The PDK used here is IHP SG13G2 with a modified .lib file: the timing, capacitance and power values were changed, while the .lef, .gds and wire RC files are unchanged. All results below are for the modified .lib, and differ from what the original PDK gives.

[src/rtl/mem_arbiter_if.sv]
`default_nettype none
// +----------------------------------------------------------------------+
// | Module  : mem_arbiter_if                                             |
// | Brief   : Bus bundle for the two-requester memory arbiter: fetch     |
// |           port, data port and downstream memory port.               |
// | Revision: 1.0  initial release                                       |
// +----------------------------------------------------------------------+
interface mem_arbiter_if;
  // Fetch port
  logic        if_req;
  logic [31:0] if_addr;
  logic        if_ack;
  logic [31:0] if_rdata;
  logic        if_err;
  // Data port
  logic        d_req;
  logic        d_we;
  logic [31:0] d_addr;
  logic [31:0] d_wdata;
  logic [3:0]  d_wstrb;
  logic        d_ack;
  logic [31:0] d_rdata;
  logic        d_err;
  // Memory port
  logic        mem_req;
  logic        mem_we;
  logic [31:0] mem_addr;
  logic [31:0] mem_wdata;
  logic [3:0]  mem_wstrb;
  logic        mem_ack;
  logic [31:0] mem_rdata;

  // Arbiter side
  modport slave (
    input  if_req, if_addr, d_req, d_we, d_addr, d_wdata, d_wstrb, mem_ack, mem_rdata,
    output if_ack, if_rdata, if_err, d_ack, d_rdata, d_err,
           mem_req, mem_we, mem_addr, mem_wdata, mem_wstrb
  );

  // Requesters and memory side
  modport master (
    output if_req, if_addr, d_req, d_we, d_addr, d_wdata, d_wstrb, mem_ack, mem_rdata,
    input  if_ack, if_rdata, if_err, d_ack, d_rdata, d_err,
           mem_req, mem_we, mem_addr, mem_wdata, mem_wstrb
  );
endinterface
`default_nettype wire

[src/rtl/mem_arbiter.sv]
`default_nettype none
// +----------------------------------------------------------------------+
// | Module  : mem_arbiter                                                |
// | Brief   : Two-port (fetch/data) to single memory port arbiter with   |
// |           data priority, fetch anti-starvation and BUSY timeout.     |
// | Revision: 1.0  initial release                                       |
// +----------------------------------------------------------------------+
module mem_arbiter #(
  parameter int STARVE_MAX = 4,
  parameter int TIMEOUT    = 255
) (
  input  logic          clk,
  input  logic          reset,
  mem_arbiter_if.slave  bus
);

  localparam logic [2:0] c_starve_max = 3'(STARVE_MAX);
  // Last BUSY cycle count value before the transaction is abandoned
  localparam logic [7:0] c_tmo_last   = 8'(TIMEOUT - 1);

  typedef enum logic [1:0] {
    S_IDLE = 2'd0,
    S_BUSY = 2'd1,
    S_RESP = 2'd2
  } state_t;

  state_t      r_state;
  state_t      w_state_nxt;
  logic        w_grant_data;
  logic        w_grant_fetch;
  logic        w_timeout;

  logic        r_gnt_data;   // 1: data port owns the current transaction
  logic        r_mem_req;
  logic        r_mem_we;
  logic [31:0] r_mem_addr;
  logic [31:0] r_mem_wdata;
  logic [3:0]  r_mem_wstrb;
  logic [31:0] r_if_rdata;
  logic [31:0] r_d_rdata;
  logic        r_err;
  logic [2:0]  r_starve_cnt;
  logic [7:0]  r_tmo_cnt;

  // State register
  always_ff @(posedge clk or posedge reset) begin
    if (reset) r_state <= S_IDLE;
    else       r_state <= w_state_nxt;
  end

  // Arbitration decision, completion/timeout detection and next state
  always_comb begin
    w_state_nxt   = r_state;
    w_grant_data  = 1'b0;
    w_grant_fetch = 1'b0;
    w_timeout     = 1'b0;
    case (r_state)
      S_IDLE: begin
        // Data wins unless fetch has waited through STARVE_MAX data grants
        if (bus.d_req && !(bus.if_req && (r_starve_cnt == c_starve_max))) begin
          w_grant_data = 1'b1;
          w_state_nxt  = S_BUSY;
        end else if (bus.if_req) begin
          w_grant_fetch = 1'b1;
          w_state_nxt   = S_BUSY;
        end
      end
      S_BUSY: begin
        if (bus.mem_ack) begin
          w_state_nxt = S_RESP;
        end else if (r_tmo_cnt == c_tmo_last) begin
          w_timeout   = 1'b1;
          w_state_nxt = S_RESP;
        end
      end
      S_RESP:  w_state_nxt = S_IDLE;
      default: w_state_nxt = S_IDLE;
    endcase
  end

  // Request capture, response capture, starvation and timeout counters
  always_ff @(posedge clk or posedge reset) begin
    if (reset) begin
      r_gnt_data   <= 1'b0;
      r_mem_req    <= 1'b0;
      r_mem_we     <= 1'b0;
      r_mem_addr   <= 32'h0;
      r_mem_wdata  <= 32'h0;
      r_mem_wstrb  <= 4'h0;
      r_if_rdata   <= 32'h0;
      r_d_rdata    <= 32'h0;
      r_err        <= 1'b0;
      r_starve_cnt <= 3'd0;
      r_tmo_cnt    <= 8'd0;
    end else begin
      case (r_state)
        S_IDLE: begin
          if (w_grant_data) begin
            r_gnt_data  <= 1'b1;
            r_mem_req   <= 1'b1;
            r_mem_we    <= bus.d_we;
            r_mem_addr  <= bus.d_addr;
            r_mem_wdata <= bus.d_wdata;
            r_mem_wstrb <= bus.d_wstrb;
            r_tmo_cnt   <= 8'd0;
            if (bus.if_req && (r_starve_cnt != c_starve_max))
              r_starve_cnt <= r_starve_cnt + 3'd1;
          end else if (w_grant_fetch) begin
            r_gnt_data   <= 1'b0;
            r_mem_req    <= 1'b1;
            r_mem_we     <= 1'b0;
            r_mem_addr   <= bus.if_addr;
            r_mem_wdata  <= 32'h0;
            r_mem_wstrb  <= 4'h0;
            r_tmo_cnt    <= 8'd0;
            r_starve_cnt <= 3'd0;
          end
        end
        S_BUSY: begin
          if (bus.mem_ack) begin
            r_mem_req <= 1'b0;
            r_err     <= 1'b0;
            if (r_gnt_data) r_d_rdata  <= bus.mem_rdata;
            else            r_if_rdata <= bus.mem_rdata;
          end else begin
            r_tmo_cnt <= r_tmo_cnt + 8'd1;
            if (w_timeout) begin
              r_mem_req <= 1'b0;
              r_err     <= 1'b1;
              if (r_gnt_data) r_d_rdata  <= 32'h0;
              else            r_if_rdata <= 32'h0;
            end
          end
        end
        default: ;
      endcase
    end
  end

  // Acks and error flags exist only in RESP, for the granted port
  assign bus.if_ack    = (r_state == S_RESP) && !r_gnt_data;
  assign bus.d_ack     = (r_state == S_RESP) &&  r_gnt_data;
  assign bus.if_err    = bus.if_ack && r_err;
  assign bus.d_err     = bus.d_ack  && r_err;
  assign bus.if_rdata  = r_if_rdata;
  assign bus.d_rdata   = r_d_rdata;
  assign bus.mem_req   = r_mem_req;
  assign bus.mem_we    = r_mem_we;
  assign bus.mem_addr  = r_mem_addr;
  assign bus.mem_wdata = r_mem_wdata;
  assign bus.mem_wstrb = r_mem_wstrb;

endmodule
`default_nettype wire
[src/flat_wrapper.sv]
// flat-port wrapper written by rule: the top's interface ports become plain ports
module mem_arbiter_flat 
#(
  parameter int STARVE_MAX = 4,
  parameter int TIMEOUT    = 255
)
  (clk, reset, bus_if_req, bus_if_addr, bus_d_req, bus_d_we, bus_d_addr, bus_d_wdata, bus_d_wstrb, bus_mem_ack, bus_mem_rdata, bus_if_ack, bus_if_rdata, bus_if_err, bus_d_ack, bus_d_rdata, bus_d_err, bus_mem_req, bus_mem_we, bus_mem_addr, bus_mem_wdata, bus_mem_wstrb);
  mem_arbiter_if bus_i ();
  input  logic clk;
  input  logic reset;
  input wire logic [$bits(bus_i.if_req)-1:0] bus_if_req;
  input wire logic [$bits(bus_i.if_addr)-1:0] bus_if_addr;
  input wire logic [$bits(bus_i.d_req)-1:0] bus_d_req;
  input wire logic [$bits(bus_i.d_we)-1:0] bus_d_we;
  input wire logic [$bits(bus_i.d_addr)-1:0] bus_d_addr;
  input wire logic [$bits(bus_i.d_wdata)-1:0] bus_d_wdata;
  input wire logic [$bits(bus_i.d_wstrb)-1:0] bus_d_wstrb;
  input wire logic [$bits(bus_i.mem_ack)-1:0] bus_mem_ack;
  input wire logic [$bits(bus_i.mem_rdata)-1:0] bus_mem_rdata;
  output wire logic [$bits(bus_i.if_ack)-1:0] bus_if_ack;
  output wire logic [$bits(bus_i.if_rdata)-1:0] bus_if_rdata;
  output wire logic [$bits(bus_i.if_err)-1:0] bus_if_err;
  output wire logic [$bits(bus_i.d_ack)-1:0] bus_d_ack;
  output wire logic [$bits(bus_i.d_rdata)-1:0] bus_d_rdata;
  output wire logic [$bits(bus_i.d_err)-1:0] bus_d_err;
  output wire logic [$bits(bus_i.mem_req)-1:0] bus_mem_req;
  output wire logic [$bits(bus_i.mem_we)-1:0] bus_mem_we;
  output wire logic [$bits(bus_i.mem_addr)-1:0] bus_mem_addr;
  output wire logic [$bits(bus_i.mem_wdata)-1:0] bus_mem_wdata;
  output wire logic [$bits(bus_i.mem_wstrb)-1:0] bus_mem_wstrb;
  assign bus_i.if_req = bus_if_req;
  assign bus_i.if_addr = bus_if_addr;
  assign bus_i.d_req = bus_d_req;
  assign bus_i.d_we = bus_d_we;
  assign bus_i.d_addr = bus_d_addr;
  assign bus_i.d_wdata = bus_d_wdata;
  assign bus_i.d_wstrb = bus_d_wstrb;
  assign bus_i.mem_ack = bus_mem_ack;
  assign bus_i.mem_rdata = bus_mem_rdata;
  assign bus_if_ack = bus_i.if_ack;
  assign bus_if_rdata = bus_i.if_rdata;
  assign bus_if_err = bus_i.if_err;
  assign bus_d_ack = bus_i.d_ack;
  assign bus_d_rdata = bus_i.d_rdata;
  assign bus_d_err = bus_i.d_err;
  assign bus_mem_req = bus_i.mem_req;
  assign bus_mem_we = bus_i.mem_we;
  assign bus_mem_addr = bus_i.mem_addr;
  assign bus_mem_wdata = bus_i.mem_wdata;
  assign bus_mem_wstrb = bus_i.mem_wstrb;
  mem_arbiter #(.STARVE_MAX(STARVE_MAX), .TIMEOUT(TIMEOUT)) u_core (.clk(clk), .reset(reset), .bus(bus_i));
endmodule
[config.mk]
export PLATFORM = ihp-sg13g2
export DESIGN_NAME = mem_arbiter_flat
export DESIGN_NICKNAME = d
export VERILOG_FILES = /design/src/rtl/mem_arbiter_if.sv /design/src/rtl/mem_arbiter.sv /design/src/flat_wrapper.sv
export SDC_FILE = /design/constraint.sdc
export NUM_CORES = 1
export LEC_CHECK = 0
export ABC_AREA = 1
export BUFFER_PORTS_ARGS = -buffer_cell sg13g2_buf_4
export CAP_MARGIN = 5
export CORE_ASPECT_RATIO = 0.5
export CORE_UTILIZATION = 35
export DETAILED_ROUTE_END_ITERATION = 12
export HOLD_SLACK_MARGIN = 0.08
export LIB_FILES = /design/modified/sg13g2_stdcell_typ_1p20V_25C.lib
export PLACE_DENSITY = 0.63
export SYNTH_ARGS = -nofsm -noshare
export SYNTH_HDL_FRONTEND = slang
export SYNTH_SLANG_ARGS = --single-unit
[constraint.sdc]
create_clock -name clk -period 3.3 [get_ports clk]
set_input_delay 0.66 -clock clk [delete_from_list [all_inputs] [get_ports clk]]
set_output_delay 0.66 -clock clk [all_outputs]
set_load 0.01 [all_outputs]
[ihp-sg13g2_excerpts/config.mk]
# From ihp-sg13g2/config.mk (excerpt)
# A value set with ?= is a default, which the design's own settings replace.
export DONT_USE_CELLS += \
sg13g2_lgcp_1 \
sg13g2_sighold \
sg13g2_slgcp_1 \
sg13g2_dfrbp_2
export MIN_ROUTING_LAYER    ?= Metal2
export MAX_ROUTING_LAYER    ?= Metal5
[ihp-sg13g2_excerpts/tech.lef]
# From ihp-sg13g2/lef/sg13g2_tech.lef (excerpt)
LAYER Metal2
  TYPE ROUTING ;
  DIRECTION VERTICAL ;
  PITCH 0.48 ;
  WIDTH 0.20 ;
END Metal2
LAYER Metal3
  TYPE ROUTING ;
  DIRECTION HORIZONTAL ;
  PITCH 0.42 ;
  WIDTH 0.20 ;
END Metal3
LAYER Metal4
  TYPE ROUTING ;
  DIRECTION VERTICAL ;
  PITCH 0.48 ;
  WIDTH 0.20 ;
END Metal4
LAYER Metal5
  TYPE ROUTING ;
  DIRECTION HORIZONTAL ;
  PITCH 0.42 ;
  WIDTH 0.20 ;
END Metal5
# From ihp-sg13g2/lef/sg13g2_stdcell.lef (excerpt)
SITE CoreSite
  CLASS CORE ;
  SIZE 0.48 BY 3.78 ;
END CoreSite
[ihp-sg13g2_excerpts/setRC.tcl]
# From ihp-sg13g2/setRC.tcl (excerpt)
# kohm/um and pF/um, for estimates until the routed wires are extracted.
set_layer_rc -layer Metal2 -resistance 2.53519E-03 -capacitance 1.69121E-04
set_layer_rc -layer Metal3 -resistance 1.54329E-03 -capacitance 1.82832E-04
set_layer_rc -layer Metal4 -resistance 6.31424E-04 -capacitance 1.66454E-04
set_layer_rc -layer Metal5 -resistance 6.84051E-04 -capacitance 8.57431E-05
set_wire_rc -signal -resistance 2.07259E-03 -capacitance 1.73072E-04
set_wire_rc -clock -resistance 2.48603E-03 -capacitance 1.44812E-04
[ihp-sg13g2_excerpts/modified/cells.lib]
/* modified .lib: these are not the original PDK's values */
/* An excerpt, not the whole library; the values are the modified ones that the flow read. Cells:
   for some kinds of gate, the type with the most instances after synthesis of run 1. Some cells of
   the worst setup path after synthesis of run 1 are included. Delay tables are given for some arcs
   of that path, cut to the rows and columns near its slews and loads. Further tables are examples,
   with their first few index points only. Other cells, attributes and tables are omitted. */
/* /design/modified/sg13g2_stdcell_typ_1p20V_25C.lib (modified) */
library (sg13g2_stdcell_typ_1p20V_25C) {
  delay_model : table_lookup;
  capacitive_load_unit (1,pf);
  leakage_power_unit : "1pW";
  time_unit : "1ns";
  voltage_unit : "1V";
  nom_voltage : 1.2;
  power_lut_template (POWER_7x7ds1) {
    variable_1 : input_transition_time;
    variable_2 : total_output_net_capacitance;
  }
  lu_table_template (TIMING_DELAY_7x7ds1) {
    variable_1 : input_net_transition;
    variable_2 : total_output_net_capacitance;
  }
  power_lut_template (passive_POWER_7x1ds1) {
    variable_1 : input_transition_time;
  }
  cell (sg13g2_a21oi_1) {
    area : 9.072;
    cell_leakage_power : 129.359;
    pin (Y) {
      direction : "output";
      function : "!((A1*A2)+B1)";
      timing () {
        related_pin : "A1";
        timing_sense : negative_unate;
        timing_type : combinational;
        cell_rise (TIMING_DELAY_7x7ds1) {
          index_1 ("0.0186, 0.0966");
          index_2 ("0.001, 0.0234");
          values ( \
            "0.0487866, 0.185851", \
            "0.0755537, 0.219608" \
          );
        }
      }
    }
    pin (A1) {
      direction : "input";
      capacitance : 0.00370712;
    }
    pin (A2) {
      direction : "input";
      capacitance : 0.00375087;
    }
    pin (B1) {
      direction : "input";
      capacitance : 0.0035403;
    }
  }
  cell (sg13g2_and3_1) {
    area : 12.7008;
    cell_leakage_power : 167.195;
    pin (X) {
      direction : "output";
      function : "(A*B*C)";
      timing () {
        related_pin : "B";
        timing_sense : positive_unate;
        timing_type : combinational;
        cell_rise (TIMING_DELAY_7x7ds1) {
          index_1 ("0.0186, 0.0966, 0.174");
          index_2 ("0.001, 0.0234, 0.039");
          values ( \
            "0.0723465, 0.127438, 0.159634", \
            "0.0947401, 0.150357, 0.182581", \
            "0.111366, 0.168199, 0.200494" \
          );
        }
      }
    }
    pin (A) {
      direction : "input";
      capacitance : 0.00294144;
    }
    pin (B) {
      direction : "input";
      capacitance : 0.00291672;
    }
    pin (C) {
      direction : "input";
      capacitance : 0.00292608;
    }
  }
  cell (sg13g2_buf_1) {
    area : 7.2576;
    cell_leakage_power : 108.111;
    pin (X) {
      direction : "output";
      function : "A";
    }
    pin (A) {
      direction : "input";
      capacitance : 0.00248973;
    }
  }
  cell (sg13g2_buf_2) {
    area : 9.072;
    pin (X) {
      direction : "output";
      function : "A";
      timing () {
        related_pin : "A";
        timing_sense : positive_unate;
        timing_type : combinational;
        cell_rise (TIMING_DELAY_7x7ds1) {
          index_1 ("0.0186, 0.0966");
          index_2 ("0.001, 0.0468");
          values ( \
            "0.044294, 0.0996996", \
            "0.0738716, 0.130131" \
          );
        }
      }
    }
    pin (A) {
      direction : "input";
      capacitance : 0.00288119;
    }
  }
  cell (sg13g2_buf_4) {
    area : 14.5152;
    pin (X) {
      direction : "output";
      function : "A";
      timing () {
        related_pin : "A";
        timing_sense : positive_unate;
        timing_type : combinational;
        cell_rise (TIMING_DELAY_7x7ds1) {
          index_1 ("0.0186, 0.0966, 0.174");
          index_2 ("0.001, 0.0936");
          values ( \
            "0.0559815, 0.115713", \
            "0.088924, 0.14959", \
            "0.112235, 0.174854" \
          );
        }
      }
    }
    pin (A) {
      direction : "input";
      capacitance : 0.00407237;
    }
  }
  cell (sg13g2_dfrbpq_1) {
    area : 48.9888;
    cell_leakage_power : 520.726;
    pin (Q) {
      direction : "output";
      function : "IQ";
      timing () {
        related_pin : "CLK";
        timing_sense : non_unate;
        timing_type : rising_edge;
        cell_rise (TIMING_DELAY_7x7ds1) {
          index_1 ("0.0186, 0.0966, 0.174");
          index_2 ("0.001, 0.0234, 0.039");
          values ( \
            "0.103166, 0.146227, 0.174816", \
            "0.127963, 0.171403, 0.200068", \
            "0.144904, 0.188265, 0.216923" \
          );
        }
      }
    }
    pin (CLK) {
      direction : "input";
      capacitance : 0.00332362;
      internal_power () {
        rise_power (passive_POWER_7x1ds1) {
          index_1 ("0.0186, 0.0966, 0.174");
          values ( \
            "0.0125934, 0.012153, 0.0121831" \
          );
        }
      }
    }
    pin (D) {
      direction : "input";
      capacitance : 0.00170354;
    }
    pin (RESET_B) {
      direction : "input";
      capacitance : 0.00610399;
    }
    ff (IQ,IQN) {
      clear : "RESET_B'";
      clocked_on : "CLK";
      next_state : "D";
    }
  }
  cell (sg13g2_inv_1) {
    area : 5.4432;
    cell_leakage_power : 57.9629;
    pin (Y) {
      direction : "output";
      function : "!(A)";
      timing () {
        related_pin : "A";
        timing_sense : negative_unate;
        timing_type : combinational;
        cell_rise (TIMING_DELAY_7x7ds1) {
          index_1 ("0.0186, 0.0966");
          index_2 ("0.001, 0.0234, 0.039");
          values ( \
            "0.0146009, 0.0602768, 0.0909773", \
            "0.0282817, 0.0904391, 0.122363" \
          );
        }
      }
    }
    pin (A) {
      direction : "input";
      capacitance : 0.00378503;
    }
  }
  cell (sg13g2_nand2_1) {
    area : 7.2576;
    cell_leakage_power : 90.1826;
    pin (Y) {
      direction : "output";
      function : "!(A*B)";
      timing () {
        related_pin : "A";
        timing_sense : negative_unate;
        timing_type : combinational;
        cell_rise (TIMING_DELAY_7x7ds1) {
          index_1 ("0.0186, 0.0966");
          index_2 ("0.001, 0.0234");
          values ( \
            "0.0172657, 0.0660138", \
            "0.0332163, 0.0984299" \
          );
        }
      }
      timing () {
        related_pin : "B";
        timing_sense : negative_unate;
        timing_type : combinational;
        cell_fall (TIMING_DELAY_7x7ds1) {
          index_1 ("0.0186, 0.0966, 0.174");
          index_2 ("0.001, 0.0234, 0.039");
          values ( \
            "0.0266463, 0.097413, 0.145813", \
            "0.0453677, 0.125446, 0.174441", \
            "0.0562181, 0.149233, 0.200642" \
          );
        }
      }
      internal_power () {
        related_pin : "B";
        rise_power (POWER_7x7ds1) {
          index_1 ("0.0186, 0.0966, 0.174");
          index_2 ("0.001, 0.0234, 0.039");
          values ( \
            "0.00253196, 0.00272346, 0.00269143", \
            "0.00233394, 0.00254677, 0.00255351", \
            "0.00248495, 0.00246672, 0.00251489" \
          );
        }
      }
    }
    pin (A) {
      direction : "input";
      capacitance : 0.0031168;
    }
    pin (B) {
      direction : "input";
      capacitance : 0.00321637;
    }
  }
  cell (sg13g2_nor2_1) {
    area : 7.2576;
    cell_leakage_power : 53.071;
    pin (Y) {
      direction : "output";
      function : "!(A+B)";
      timing () {
        related_pin : "A";
        timing_sense : negative_unate;
        timing_type : combinational;
        cell_rise (TIMING_DELAY_7x7ds1) {
          index_1 ("0.0186, 0.0966");
          index_2 ("0.001, 0.0234");
          values ( \
            "0.0339778, 0.140063", \
            "0.0531446, 0.165272" \
          );
        }
      }
    }
    pin (A) {
      direction : "input";
      capacitance : 0.00453061;
    }
    pin (B) {
      direction : "input";
      capacitance : 0.0043494;
    }
  }
  cell (sg13g2_o21ai_1) {
    area : 9.072;
    cell_leakage_power : 110.177;
    pin (Y) {
      direction : "output";
      function : "!((A1+A2)*B1)";
      timing () {
        related_pin : "A1";
        timing_sense : negative_unate;
        timing_type : combinational;
        cell_rise (TIMING_DELAY_7x7ds1) {
          index_1 ("0.0186, 0.0966, 0.174");
          index_2 ("0.001, 0.0234");
          values ( \
            "0.0695152, 0.232572", \
            "0.0991622, 0.266273", \
            "0.118439, 0.295116" \
          );
        }
      }
      internal_power () {
        related_pin : "B1";
        rise_power (POWER_7x7ds1) {
          index_1 ("0.0186, 0.0966, 0.174");
          index_2 ("0.001, 0.0234, 0.039");
          values ( \
            "0.00188149, 0.00245205, 0.00244358", \
            "0.0017111, 0.00218983, 0.00223313", \
            "0.00187584, 0.00202912, 0.00218061" \
          );
        }
      }
    }
    pin (A1) {
      direction : "input";
      capacitance : 0.00498989;
    }
    pin (A2) {
      direction : "input";
      capacitance : 0.00494409;
    }
    pin (B1) {
      direction : "input";
      capacitance : 0.00475025;
    }
  }
  cell (sg13g2_xnor2_1) {
    area : 14.5152;
    cell_leakage_power : 177.238;
    pin (Y) {
      direction : "output";
      function : "!(A^B)";
      timing () {
        related_pin : "A";
        timing_sense : non_unate;
        timing_type : combinational;
        cell_rise (TIMING_DELAY_7x7ds1) {
          index_1 ("0.0186, 0.0966");
          index_2 ("0.001, 0.0234, 0.039");
          values ( \
            "0.0489565, 0.167773, 0.248712", \
            "0.073744, 0.196725, 0.277991" \
          );
        }
      }
    }
    pin (A) {
      direction : "input";
      capacitance : 0.00832025;
    }
    pin (B) {
      direction : "input";
      capacitance : 0.0075307;
    }
  }
}
Results with the modified .lib:
== Cells and area after synthesis of run 1, for the excerpt's cell types ==
Cells by type
  nand2_1: count 287, area of all instances 2082.9 um2
  dfrbpq_1: count 149, area of all instances 7299.3 um2
  inv_1: count 59, area of all instances 321.1 um2
  o21ai_1: count 42, area of all instances 381.0 um2
  buf_1: count 14, area of all instances 101.6 um2
  buf_4: count 13, area of all instances 188.7 um2
  buf_2: count 13, area of all instances 117.9 um2
  a21oi_1: count 5, area of all instances 45.4 um2
  nor2_1: count 5, area of all instances 36.3 um2
  xnor2_1: count 1, area of all instances 14.5 um2
  and3_1: count 1, area of all instances 12.7 um2
  other types (11): count 139, area of all instances 1504.1 um2
  all cells: count 728, area of all instances 12105.7 um2

== Cell delays on the worst setup path before layout of run 1 ==
No wires, ideal clock.
Start of the path
  kind: input to register
  arrival at the input port: 0.6600 ns
Arcs
  inv_1: timing arc A -> Y, edges fall -> rise, input transition 0.0000 ns, load 0.0170 pF, arc delay 0.0412 ns, arrival at the output 0.7012 ns
  nand2_1: timing arc B -> Y, edges rise -> fall, input transition 0.0519 ns, load 0.0031 pF, arc delay 0.0416 ns, arrival at the output 0.7428 ns
  nand2_1: timing arc A -> Y, edges fall -> rise, input transition 0.0255 ns, load 0.0042 pF, arc delay 0.0260 ns, arrival at the output 0.7688 ns
  buf_4: timing arc A -> X, edges rise -> rise, input transition 0.0247 ns, load 0.0262 pF, arc delay 0.0748 ns, arrival at the output 0.8436 ns
  buf_8: timing arc A -> X, edges rise -> rise, input transition 0.0342 ns, load 0.0354 pF, arc delay 0.0608 ns, arrival at the output 0.9044 ns
  buf_2: timing arc A -> X, edges rise -> rise, input transition 0.0250 ns, load 0.0331 pF, arc delay 0.0857 ns, arrival at the output 0.9900 ns
  and3_1: timing arc B -> X, edges rise -> rise, input transition 0.0613 ns, load 0.0017 pF, arc delay 0.0863 ns, arrival at the output 1.0763 ns
End of the path
  arrival: 1.0763 ns
  required time: 3.2236 ns
  setup slack: 2.1473 ns

Results with the modified .lib:
==> results of run 1 <==
## how the worst max path moves through the flow
stage	start	end	slack, ns	cells after the start
after floorplan	reset	u_core.bus.d_rdata[0]$_DFFE_PP0P_	0.46	1
after global placement	reset	u_core.bus.mem_addr[5]$_DFFE_PP0P_	1.68	6
after detailed placement	bus_d_req	u_core.bus.mem_addr[18]$_DFFE_PP0P_	1.62	10
after CTS	u_core.r_state[1]$_DFFE_PP0P_	bus_if_err	1.79	4
after global routing	u_core.r_state[1]$_DFFE_PP0P_	bus_if_err	1.75	4
final	u_core.r_state[1]$_DFFE_PP0P_	bus_if_err	1.82	4
## cell type report
| cell class | count | area (sq um) | share of cell area (%) |
|---|---|---|---|
| clock buffers | 49 | 1500 | 8.50 |
| repair buffers | 362 | 4620 | 26.1 |
| clock inverters | 11 | 59.9 | 0.338 |
| multi-input cells | 466 | 3840 | 21.7 |
| flip-flops and latches | 149 | 7300 | 41.2 |
| inverters | 65 | 365 | 2.06 |
## registers in the layout, summed over array words and instances (netlist names)
name / flops
u_core.bus.mem_addr: 32
u_core.bus.d_rdata: 32
u_core.bus.mem_wstrb: 4
u_core.r_state: 2
u_core.bus.mem_we: 1
u_core.bus.mem_wdata: 32
u_core.r_gnt_data: 1
u_core.bus.if_rdata: 32
u_core.r_starve_cnt: 3
u_core.bus.mem_req: 1
u_core.r_err: 1
u_core.r_tmo_cnt: 8
## cell families (layout without fill, tap and decap cells)
family / after synthesis / in the layout
simple gates: 418 / 418
flops: 149 / 149
xor+xnor: 1 / 1
buf+inv: 113 / 487
compound gates: 47 / 47
## power by group through the flow
| stage | clock [mW] | sequential (mW) | combinational [mW] |
|---|---|---|---|
| 2_1_floorplan | 0 | 4.52 | 1.14 |
| 3_3_place_gp | 0 | 4.47 | 2.79 |
| 3_5_place_dp | 0 | 4.47 | 2.82 |
| 4_1_cts | 2.80 | 4.46 | 2.83 |
| 5_1_grt | 2.90 | 4.52 | 3.03 |
| 6_report | 2.77 | 4.45 | 2.79 |
## worst min-delay path: stages, from the launching register on
cell and delay [ns]:
dfrbpq_1 0.12, nand2_1 0.03, nand2_1 0.03
## routing by layer
| metal | GRT usage [%] | vias up |
|---|---|---|
| Metal4 | 0.0519 | 0 |
| Metal3 | 10.5 | 94 |
| Metal5 | 0 | - |
| Metal2 | 24.0 | 2839 |
| Metal1 | - | 3202 |
## layout by cell type (no fill, tap or decap)
cell	count
nand2_1	287
buf_4	275
dfrbpq_1	149
buf_1	87
inv_1	70
nand4_1	64
o21ai_1	42
nand3_1	40
buf_8	33
buf_16	16
inv_2	6
nand2_2	6
nor2_1	5
a21oi_1	5
nor2_2	4
nor2b_1	4
nand2b_1	4
nor3_1	1
and2_1	1
xnor2_1	1
and3_1	1
nand3b_1	1
==> results.json, run 1 <==
{
  "swShare_pct": 22.5,
  "skew_ns": 0.00568,
  "irDropWorstVdd_mv": 20.0,
  "cp_top_family": "simple AND/OR/NAND/NOR gates",
  "place_congestion": 0.528,
  "timing.rr.start": "u_core.r_tmo_cnt[0]$_DFFE_PP0P_",
  "portBuffers": 275,
  "synth_nets": 866,
  "cts_setup_buffers": 0,
  "r2r_slack_ns": 2.17,
  "period_minus_slack_ns": 1.48,
  "internal_power_mw": 7.76,
  "drive_gt1_share_pct": 30.9,
  "die_y_um": 167,
  "clock_latency_ns": 0.29,
  "synth_comb_area_leader": "simple AND/OR/NAND/NOR gates",
  "worstPathCellList": "inv_1 > nor3_1 > and2_1 > buf_4",
  "crit_fanout": 4,
  "arrival_ns": 0.82,
  "synthCells": 728,
  "hold_path_startpoint": "u_core.bus.d_rdata[9]$_DFFE_PP0P_",
  "drt_iter0_markers": 265,
  "grt_pass1_vias": 6527,
  "die_x_um": 298,
  "hold_viol": 0,
  "synth_largest_area_cell": "dfrbpq_1",
  "ys_top_cells_by_area": "dfrbpq_1 60%, nand2_1 17%, nand4_1 5.8%, o21ai_1 3.1%, nand3_1 3.0%",
  "start_util_pct": 35.9,
  "power.density_nw_per_um2": 566,
  "setup_violations": 0,
  "tns_ns": 0,
  "cp-start-kind": "flop",
  "tightest_slew_ns": 0.270,
  "pwr-share-comb_pct": 27.9,
  "syn_avg_cell_area_sq_um": 16.6,
  "final_util_pct": 52.4,
  "post-synth-top-count-cell": "nand2_1",
  "rr_endpoint": "u_core.bus.d_rdata[17]$_DFFE_PP0P_",
  "wl_metal4_um": 572,
  "wirelength_um": 31400,
  "status": "finished, violations left",
  "violations": "fanout limit",
  "antenna_cells": 0,
  "rsz0062_at_grt": "false",
  "drc": 0,
  "worstRegToRegCells": 11,
  "grt_pass1_wl_um": 48300,
  "cts_tree": "built",
  "p_sw_mw": 2.26,
  "numCtsBuffers": 49,
  "post-route-period-util_pct": 44.8,
  "ys_seq_area_share_pct": 60.3,
  "drv_cap": 0,
  "core_area_sq_um": 33700,
  "fmax_mhz": 676,
  "cts_hold_buf": 0,
  "synth_top_area_share_pct": 60.3,
  "postPlaceCellArea_sq_um": 16100,
  "wl_metal3_um": 10900,
  "fanout_violations": 1,
  "nets": 1231,
  "grt_usage_pct": 8.25,
  "final_cells": 1102,
  "grt_antenna_before_repair": 0,
  "p_seq_share_pct": 44.5,
  "clk_pin_slew_ns": 0.02,
  "slew_headroom_pct": 89.2,
  "end_kind": "output pin",
  "fin_ws_ns": 1.82,
  "ys_top_cells_by_count": "287 x nand2_1, 149 x dfrbpq_1, 64 x nand4_1, 59 x inv_1, 42 x o21ai_1",
  "hold_end": "u_core.bus.d_rdata[9]$_DFFE_PP0P_",
  "dp_cells": 1042,
  "clock_path_buffers": 3,
  "wl_metal2_um": 19900,
  "avgViaCountPerCell": 5.57,
  "hold_depth": 2,
  "die_area_sq_um": 49600,
  "dp_slack_ns": 1.62,
  "drt-wirelength-per-cell_um": 28.5,
  "grt_max_degree": 17,
  "highest_layer": "Metal4",
  "htreeDepth": 5,
  "hpwl_um": 25700,
  "tapCellCount": 0,
  "synth_compound_area_share_pct": 3.52,
  "slowest_delay_ns": 0.17,
  "muxShareOfSynthArea_pct": 0,
  "hold_class": "reg -> reg",
  "detail-route-antenna-nets": 0,
  "crit_required_ns": 2.64,
  "design_area_sq_um": 17700,
  "via_count": 6135,
  "drv_slew": 0,
  "synthXorXnorAreaFrac_pct": 0.120,
  "grt_overflow": 0,
  "cts_sinks": 149,
  "ys_ff_latch": 149,
  "clockPowerShare_pct": 27.7,
  "critPathSlowestCell": "nor3_1",
  "path_class": "reg -> out",
  "cts_root_buffer": "buf_8",
  "nFillCells": 1903,
  "crit_buf_inv": 2,
  "ys.flop_type": "dfrbpq_1",
  "whs_ns": 0.194,
  "cts_resized": 0,
  "io-pin-count": 276,
  "first_pass_iters": 4,
  "p_leak_nw": 748,
  "rows": 34,
  "synth_area_sq_um": 12100,
  "p_total_mw": 10.0,
  "yosys.area_share.simple_pct": 28.1,
  "synth_cell_types": 22,
  "synthToLayoutAreaGrowth_pct": 46.2,
  "ys_warn_count": 1
}
Note: power is estimated with default switching activity, not from simulation.
==> run 2: changes to the inputs <==
PLACE_DENSITY = 0.66   (was 0.63)
clock period = 1.3 ns   (was 3.3 ns; I/O delays follow)
Results with the modified .lib:
==> run 2 against run 1 <==
Compared with the run above: the run ends with DRC, fanout limit unresolved; utilization rose by 1.0 points; power rose to 2.5 times the previous value; sequential power rose to 2.5 times the previous value; cell count rose by 2.0%; clock power rose to 2.5 times the previous value; worst hold slack got worse by 0.090 ns; via count rose by 1.8%; register-to-register slack got worse by 1.8 ns; worst setup slack got worse by 1.6 ns; die area did not move; clock skew barely moved; non-clock buffer count rose by 22; critical path type unchanged.
==> results.json, run 2 (synthesis results as in run 1) <==
{
  "status": "finished, violations left",
  "violations": "DRC, fanout limit",
  "timing.rr.start": "u_core.r_state[1]$_DFFE_PP0P_",
  "hold_viol": 0,
  "cts_hold_buf": 11,
  "worstRegToRegCells": 7,
  "drv_slew": 0,
  "hold_depth": 3,
  "synthToLayoutAreaGrowth_pct": 49.0,
  "hold_path_startpoint": "bus_if_addr[21]",
  "rows": 34,
  "die_area_sq_um": 49600,
  "cts_resized": 0,
  "grt_pass1_vias": 6521,
  "slowest_delay_ns": 0.16,
  "wirelength_um": 31200,
  "path_class": "reg -> out",
  "p_seq_share_pct": 44.4,
  "detail-route-antenna-nets": 0,
  "cts_sinks": 149,
  "crit_fanout": 4,
  "htreeDepth": 5,
  "grt_usage_pct": 8.16,
  "setup_violations": 0,
  "design_area_sq_um": 18000,
  "worstPathCellList": "inv_1 > nor3_1 > and2_1 > buf_4",
  "cts_tree": "built",
  "wl_metal2_um": 19300,
  "hold_class": "in -> reg",
  "final_common_cell": "nand2_1",
  "tns_ns": 0,
  "critPathSlowestCell": "dfrbpq_1",
  "grt_overflow": 0,
  "antenna_cells": 0,
  "skew_ns": 0.00581,
  "r2r_slack_ns": 0.36,
  "portBuffers": 275,
  "final_cell_mix": "287 x nand2_1, 275 x buf_4, 149 x dfrbpq_1",
  "clk_pin_slew_ns": 0.02,
  "start_util_pct": 35.9,
  "hold_end": "u_core.bus.mem_addr[21]$_DFFE_PP0P_",
  "drc": 1,
  "post-route-period-util_pct": 82.6,
  "fanout_violations": 1,
  "wl_metal3_um": 11100,
  "slew_headroom_pct": 89.8,
  "numCtsBuffers": 49,
  "cp-start-kind": "flop",
  "drt-wirelength-per-cell_um": 27.7,
  "io-pin-count": 276,
  "tapCellCount": 0,
  "p_total_mw": 25.5,
  "die_y_um": 167,
  "pwr-share-comb_pct": 28.0,
  "hpwl_um": 25400,
  "cts_setup_buffers": 0,
  "clockPowerShare_pct": 27.6,
  "cp_top_family": "simple AND/OR/NAND/NOR gates",
  "arrival_ns": 0.81,
  "grt_pass1_wl_um": 47200,
  "wl_metal4_um": 776,
  "via_count": 6244,
  "drt_iter0_markers": 348,
  "internal_power_mw": 19.8,
  "die_x_um": 298,
  "nets": 1253,
  "p_leak_nw": 746,
  "place_congestion": 0.527,
  "fmax_mhz": 931,
  "p_sw_mw": 5.73,
  "cts_root_buffer": "buf_8",
  "crit_buf_inv": 2,
  "clock_latency_ns": 0.29,
  "first_pass_iters": 8,
  "rr_endpoint": "u_core.bus.mem_wdata[2]$_DFFE_PP0P_",
  "rsz0062_at_grt": "false",
  "grt_antenna_before_repair": 0,
  "avgViaCountPerCell": 5.56,
  "end_kind": "output pin",
  "power.density_nw_per_um2": 1410,
  "clock_path_buffers": 3,
  "postPlaceCellArea_sq_um": 16200,
  "drive_gt1_share_pct": 31.4,
  "swShare_pct": 22.4,
  "core_area_sq_um": 33700,
  "period_minus_slack_ns": 1.07,
  "irDropWorstVdd_mv": 28.9,
  "crit_required_ns": 1.04,
  "drv_cap": 0,
  "tightest_slew_ns": 0.255,
  "grt_max_degree": 17
}
## run 2: cell types whose count changed in the layout (fill, tap and decap cells not counted), sizes merged
cell	previous run	this run
dlygate4sd3	0	14
buf	411	419
## run 2: metal layers
| metal | vias to the layer above | global-route usage [%] | part of all wire (%) |
|---|---|---|---|
| Metal3 | 123 | 10.7 | 36 |
| Metal1 | 3242 | - | - |
| Metal4 | 0 | 0.147 | 2.5 |
| Metal5 | - | 0 | 0 |
| Metal2 | 2879 | 23.2 | 62 |
## run 2: layout make-up
class / count / area (sq um)
fill: 1858 / 15700
clock buffer: 49 / 1500
inverter: 65 / 370
timing repair buffer: 384 / 4960
sequential: 149 / 7300
clock inverter: 11 / 59.9
multi-input combinational: 466 / 3840
## run 2: tightest hold or removal path: cells and delay by family
kind	cells	cell delay, ns
buffers and inverters	1	0.04
AND/OR/NAND/NOR	2	0.06
## run 2: power by group through the flow
stage	Clock, mW	Combinational (mW)	Sequential (mW)
after floorplan	0	2.89	11.4
after global placement	0	7.07	11.4
after detailed placement	0	7.17	11.4
after CTS	7.13	7.22	11.4
after global routing	7.36	7.71	11.5
final	7.05	7.14	11.3
## run 2: how the worst max path moves through the flow
stage	depth (start not counted)	start	slack, ns	end
6_report	4	u_core.r_state[1]$_DFFE_PP0P_	0.23	bus_if_err
5_1_grt	4	u_core.r_state[1]$_DFFE_PP0P_	0.13	bus_if_err
4_1_cts	4	u_core.r_state[1]$_DFFE_PP0P_	0.21	bus_if_err
3_5_place_dp	8	bus_d_req	0.24	u_core.bus.mem_addr[5]$_DFFE_PP0P_
3_3_place_gp	8	bus_d_req	0.26	u_core.bus.mem_addr[12]$_DFFE_PP0P_
2_1_floorplan	1	reset	0.39	u_core.bus.d_rdata[0]$_DFFE_PP0P_
## run 2: through the flow
step                      hold WS [ns]  setup slack [ns]  util [%]  std cells
final                            0.104             0.226      53.5       1124
after detailed placement         0.189             0.244      48.1       1050
after global placement           0.190             0.261      48.1       1050
after CTS                       0.0803             0.206      53.3       1121
after global routing            0.0814             0.133      53.5       1124
after floorplan                  0.191             0.386         -        728
==> run 3: changes to the inputs <==
ABC_AREA = 0   (was 1)
clock period = 0.89 ns   (was 1.3 ns; I/O delays follow)
Results with the modified .lib:
==> run 3 against run 2 <==
Compared with the run above: the flow finishes with violations (fanout limit, setup timing); combinational power rose by 75%; register-to-register slack lost 0.40 ns; clock skew up 0.0047 ns; power grew 53%; utilization grew 6.7 points; clock power grew 48%; first-iteration DRC count decreased by 11%; sequential share of layout area is 4.2 points lower; flip-flop and latch count unchanged; via count down 2.5%; critical endpoint is now u_core.bus.d_rdata[29]$_DFFE_PP0P_; largest cell class unchanged.
==> results.json, run 3 <==
{
  "status": "finished, violations left",
  "violations": "fanout limit, setup timing",
  "post-synth-top-count-cell": "dfrbpq_1",
  "drv_slew": 0,
  "grt_max_degree": 17,
  "path_class": "reg -> reg",
  "core_area_sq_um": 33500,
  "io-pin-count": 276,
  "post-route-period-util_pct": 105,
  "final_cell_mix": "283 x buf_4, 146 x dfrbpq_1, 104 x dlygate4sd3_1",
  "critPathSlowestCell": "nor4_2",
  "first_pass_iters": 4,
  "ys_warn_count": 1,
  "wl_metal2_um": 21800,
  "detail-route-antenna-nets": 0,
  "cts_root_buffer": "buf_8",
  "grt_pass1_wl_um": 49100,
  "slowest_delay_ns": 0.15,
  "via_count": 6087,
  "setup_violations": 22,
  "synth_cell_types": 26,
  "clock_path_buffers": 3,
  "grt_antenna_before_repair": 0,
  "drt-wirelength-per-cell_um": 30.9,
  "cts_sinks": 149,
  "avgViaCountPerCell": 5.61,
  "synthCells": 577,
  "synth_top_area_share_pct": 61.2,
  "swShare_pct": 20.7,
  "fin_ws_ns": -0.0401,
  "ys_top_cells_by_area": "dfrbpq_1 61%, mux2_1 9.7%, a21o_1 7.5%, and2_1 5.4%, o21ai_1 4.0%",
  "power.density_nw_per_um2": 1940,
  "arrival_ns": 1.15,
  "fanout_violations": 1,
  "crit_buf_inv": 3,
  "ys_seq_area_share_pct": 61.2,
  "syn_avg_cell_area_sq_um": 20.7,
  "p_seq_share_pct": 41.6,
  "synth_nets": 715,
  "numCtsBuffers": 49,
  "rows": 34,
  "hpwl_um": 25300,
  "clk_pin_slew_ns": 0.02,
  "wirelength_um": 33500,
  "wl_metal3_um": 10800,
  "nets": 1214,
  "p_leak_nw": 730,
  "tapCellCount": 0,
  "portBuffers": 275,
  "pwr-share-comb_pct": 31.9,
  "final_common_cell": "buf_4",
  "end_kind": "flop",
  "period_minus_slack_ns": 0.930,
  "p_sw_mw": 8.09,
  "hold_class": "in -> async",
  "crit_top_cell": "buf_4",
  "die_y_um": 166,
  "synth_area_sq_um": 11900,
  "wl_metal4_um": 970,
  "ys_ff_latch": 149,
  "antenna_cells": 0,
  "crit_required_ns": 1.11,
  "htreeDepth": 5,
  "grt_usage_pct": 8.73,
  "whs_ns": 0.119,
  "grt_pass1_vias": 6412,
  "die_area_sq_um": 49000,
  "rsz0062_at_grt": "true",
  "cts_tree": "built",
  "grt_overflow": 0,
  "drive_gt1_share_pct": 37.4,
  "die_x_um": 296,
  "cp_top_family": "simple AND/OR/NAND/NOR gates",
  "drt_iter0_markers": 311,
  "cp-start-kind": "flop",
  "ys.flop_type": "dfrbpq_1",
  "crit_fanout": 6,
  "p_total_mw": 39.1,
  "irDropWorstVdd_mv": 22.9,
  "start_util_pct": 35.6,
  "fmax_mhz": 1080,
  "drc": 0,
  "synthToLayoutAreaGrowth_pct": 69.1,
  "slew_headroom_pct": 92.3,
  "worstPathCellList": "nand4_1 > nor4_2 > o21ai_1 > buf_1 > buf_4 > buf_4 > a21o_1",
  "clock_latency_ns": 0.29,
  "ys_top_cells_by_count": "149 x dfrbpq_1, 71 x and2_1, 70 x a21o_1, 64 x mux2_1, 53 x o21ai_1",
  "synth_largest_area_cell": "dfrbpq_1",
  "place_congestion": 0.495,
  "skew_ns": 0.0105,
  "tightest_slew_ns": 0.192,
  "drv_cap": 0,
  "clockPowerShare_pct": 26.5,
  "hold_viol": 0,
  "internal_power_mw": 31.0
}
-- run 3: what timing repair did --
item | 4_1_cts | 5_1_grt
gates resized for setup | 8 | 30
pin swaps | 2 | 52
endpoints found under the hold margin | 126 | 3
setup buffers | 9 | 6
setup endpoints to repair | 29 | 97
hold buffers | 102 | 2
-- run 3: through the flow --
stage               worst slack (ns)  cells  utilization (%)  cell area (sq um)  TNS (ns)
floorplan                     0.0383    577                -              11900         0
global placement              0.0168    909             49.4              16600         0
detailed placement           -0.0366    909             49.4              16600    -0.468
CTS                          -0.0254   1080             59.4              19900    -0.288
global route                 -0.0830   1085             60.2              20200     -3.51
finish                       -0.0401   1085             60.2              20200    -0.431
-- run 3: worst min-delay path, delay by kind of cell --
family	cells	cell delay, ns
buffers and inverters	3	0.16
-- run 3: path summary, 6_finish.rpt --
| check | slack (ns) | end | from | cells after the start |
|---|---|---|---|---|
| max | -0.04 | u_core.bus.d_rdata[29]$_DFFE_PP0P_ | u_core.r_tmo_cnt[7]$_DFFE_PP0P_ | 7 |
| min | 0.12 | u_core.bus.d_rdata[24]$_DFFE_PP0P_ | reset | 3 |
| max reg2reg | -0.04 | u_core.bus.d_rdata[29]$_DFFE_PP0P_ | u_core.r_tmo_cnt[7]$_DFFE_PP0P_ | 7 |
| min reg2reg | 0.21 | u_core.bus.mem_wdata[26]$_DFFE_PP0P_ | u_core.bus.mem_wdata[26]$_DFFE_PP0P_ | 2 |
| max in group asynchronous | 0.54 | u_core.bus.d_rdata[16]$_DFFE_PP0P_ | reset | 4 |
| min in group clk | 0.12 | u_core.bus.mem_addr[31]$_DFFE_PP0P_ | bus_if_addr[31] | 3 |
-- run 3: power groups by stage --
stage                     clock network (mW)  logic, mW  registers (mW)
after global placement                     0       11.5            16.2
after global routing                    10.8       13.1            16.5
after detailed placement                   0       11.6            16.3
after floorplan                            0       4.74            16.4
after CTS                               10.4       12.2            16.3
final                                   10.4       12.5            16.3
-- run 3: kinds of logic after synthesis --
| group | share of synthesized area (%) |
|---|---|
| and+or+nand+nor | 11.2 |
| DFF | 61.2 |
| AOI/OAI and AO/OA | 12.1 |
| buffers and inverters | 5.77 |
| muxes | 9.74 |
-- run 3: per-layer routing --
| layer | share of wire, % | GRT usage (%) |
|---|---|---|
| Metal2 | 65 | 26.5 |
| Metal3 | 32 | 10.5 |
| Metal4 | 2.9 | 0.120 |
| Metal5 | 0 | 0 |
-- run 3: cell type report --
type | instances | area [sq um]
fill | 1569 | 13300
sequential | 149 | 7300
timing repair buffer | 485 | 7080
multi-input combinational | 347 | 3970
clock buffer | 49 | 1500
inverter | 44 | 245
clock inverter | 11 | 59.9
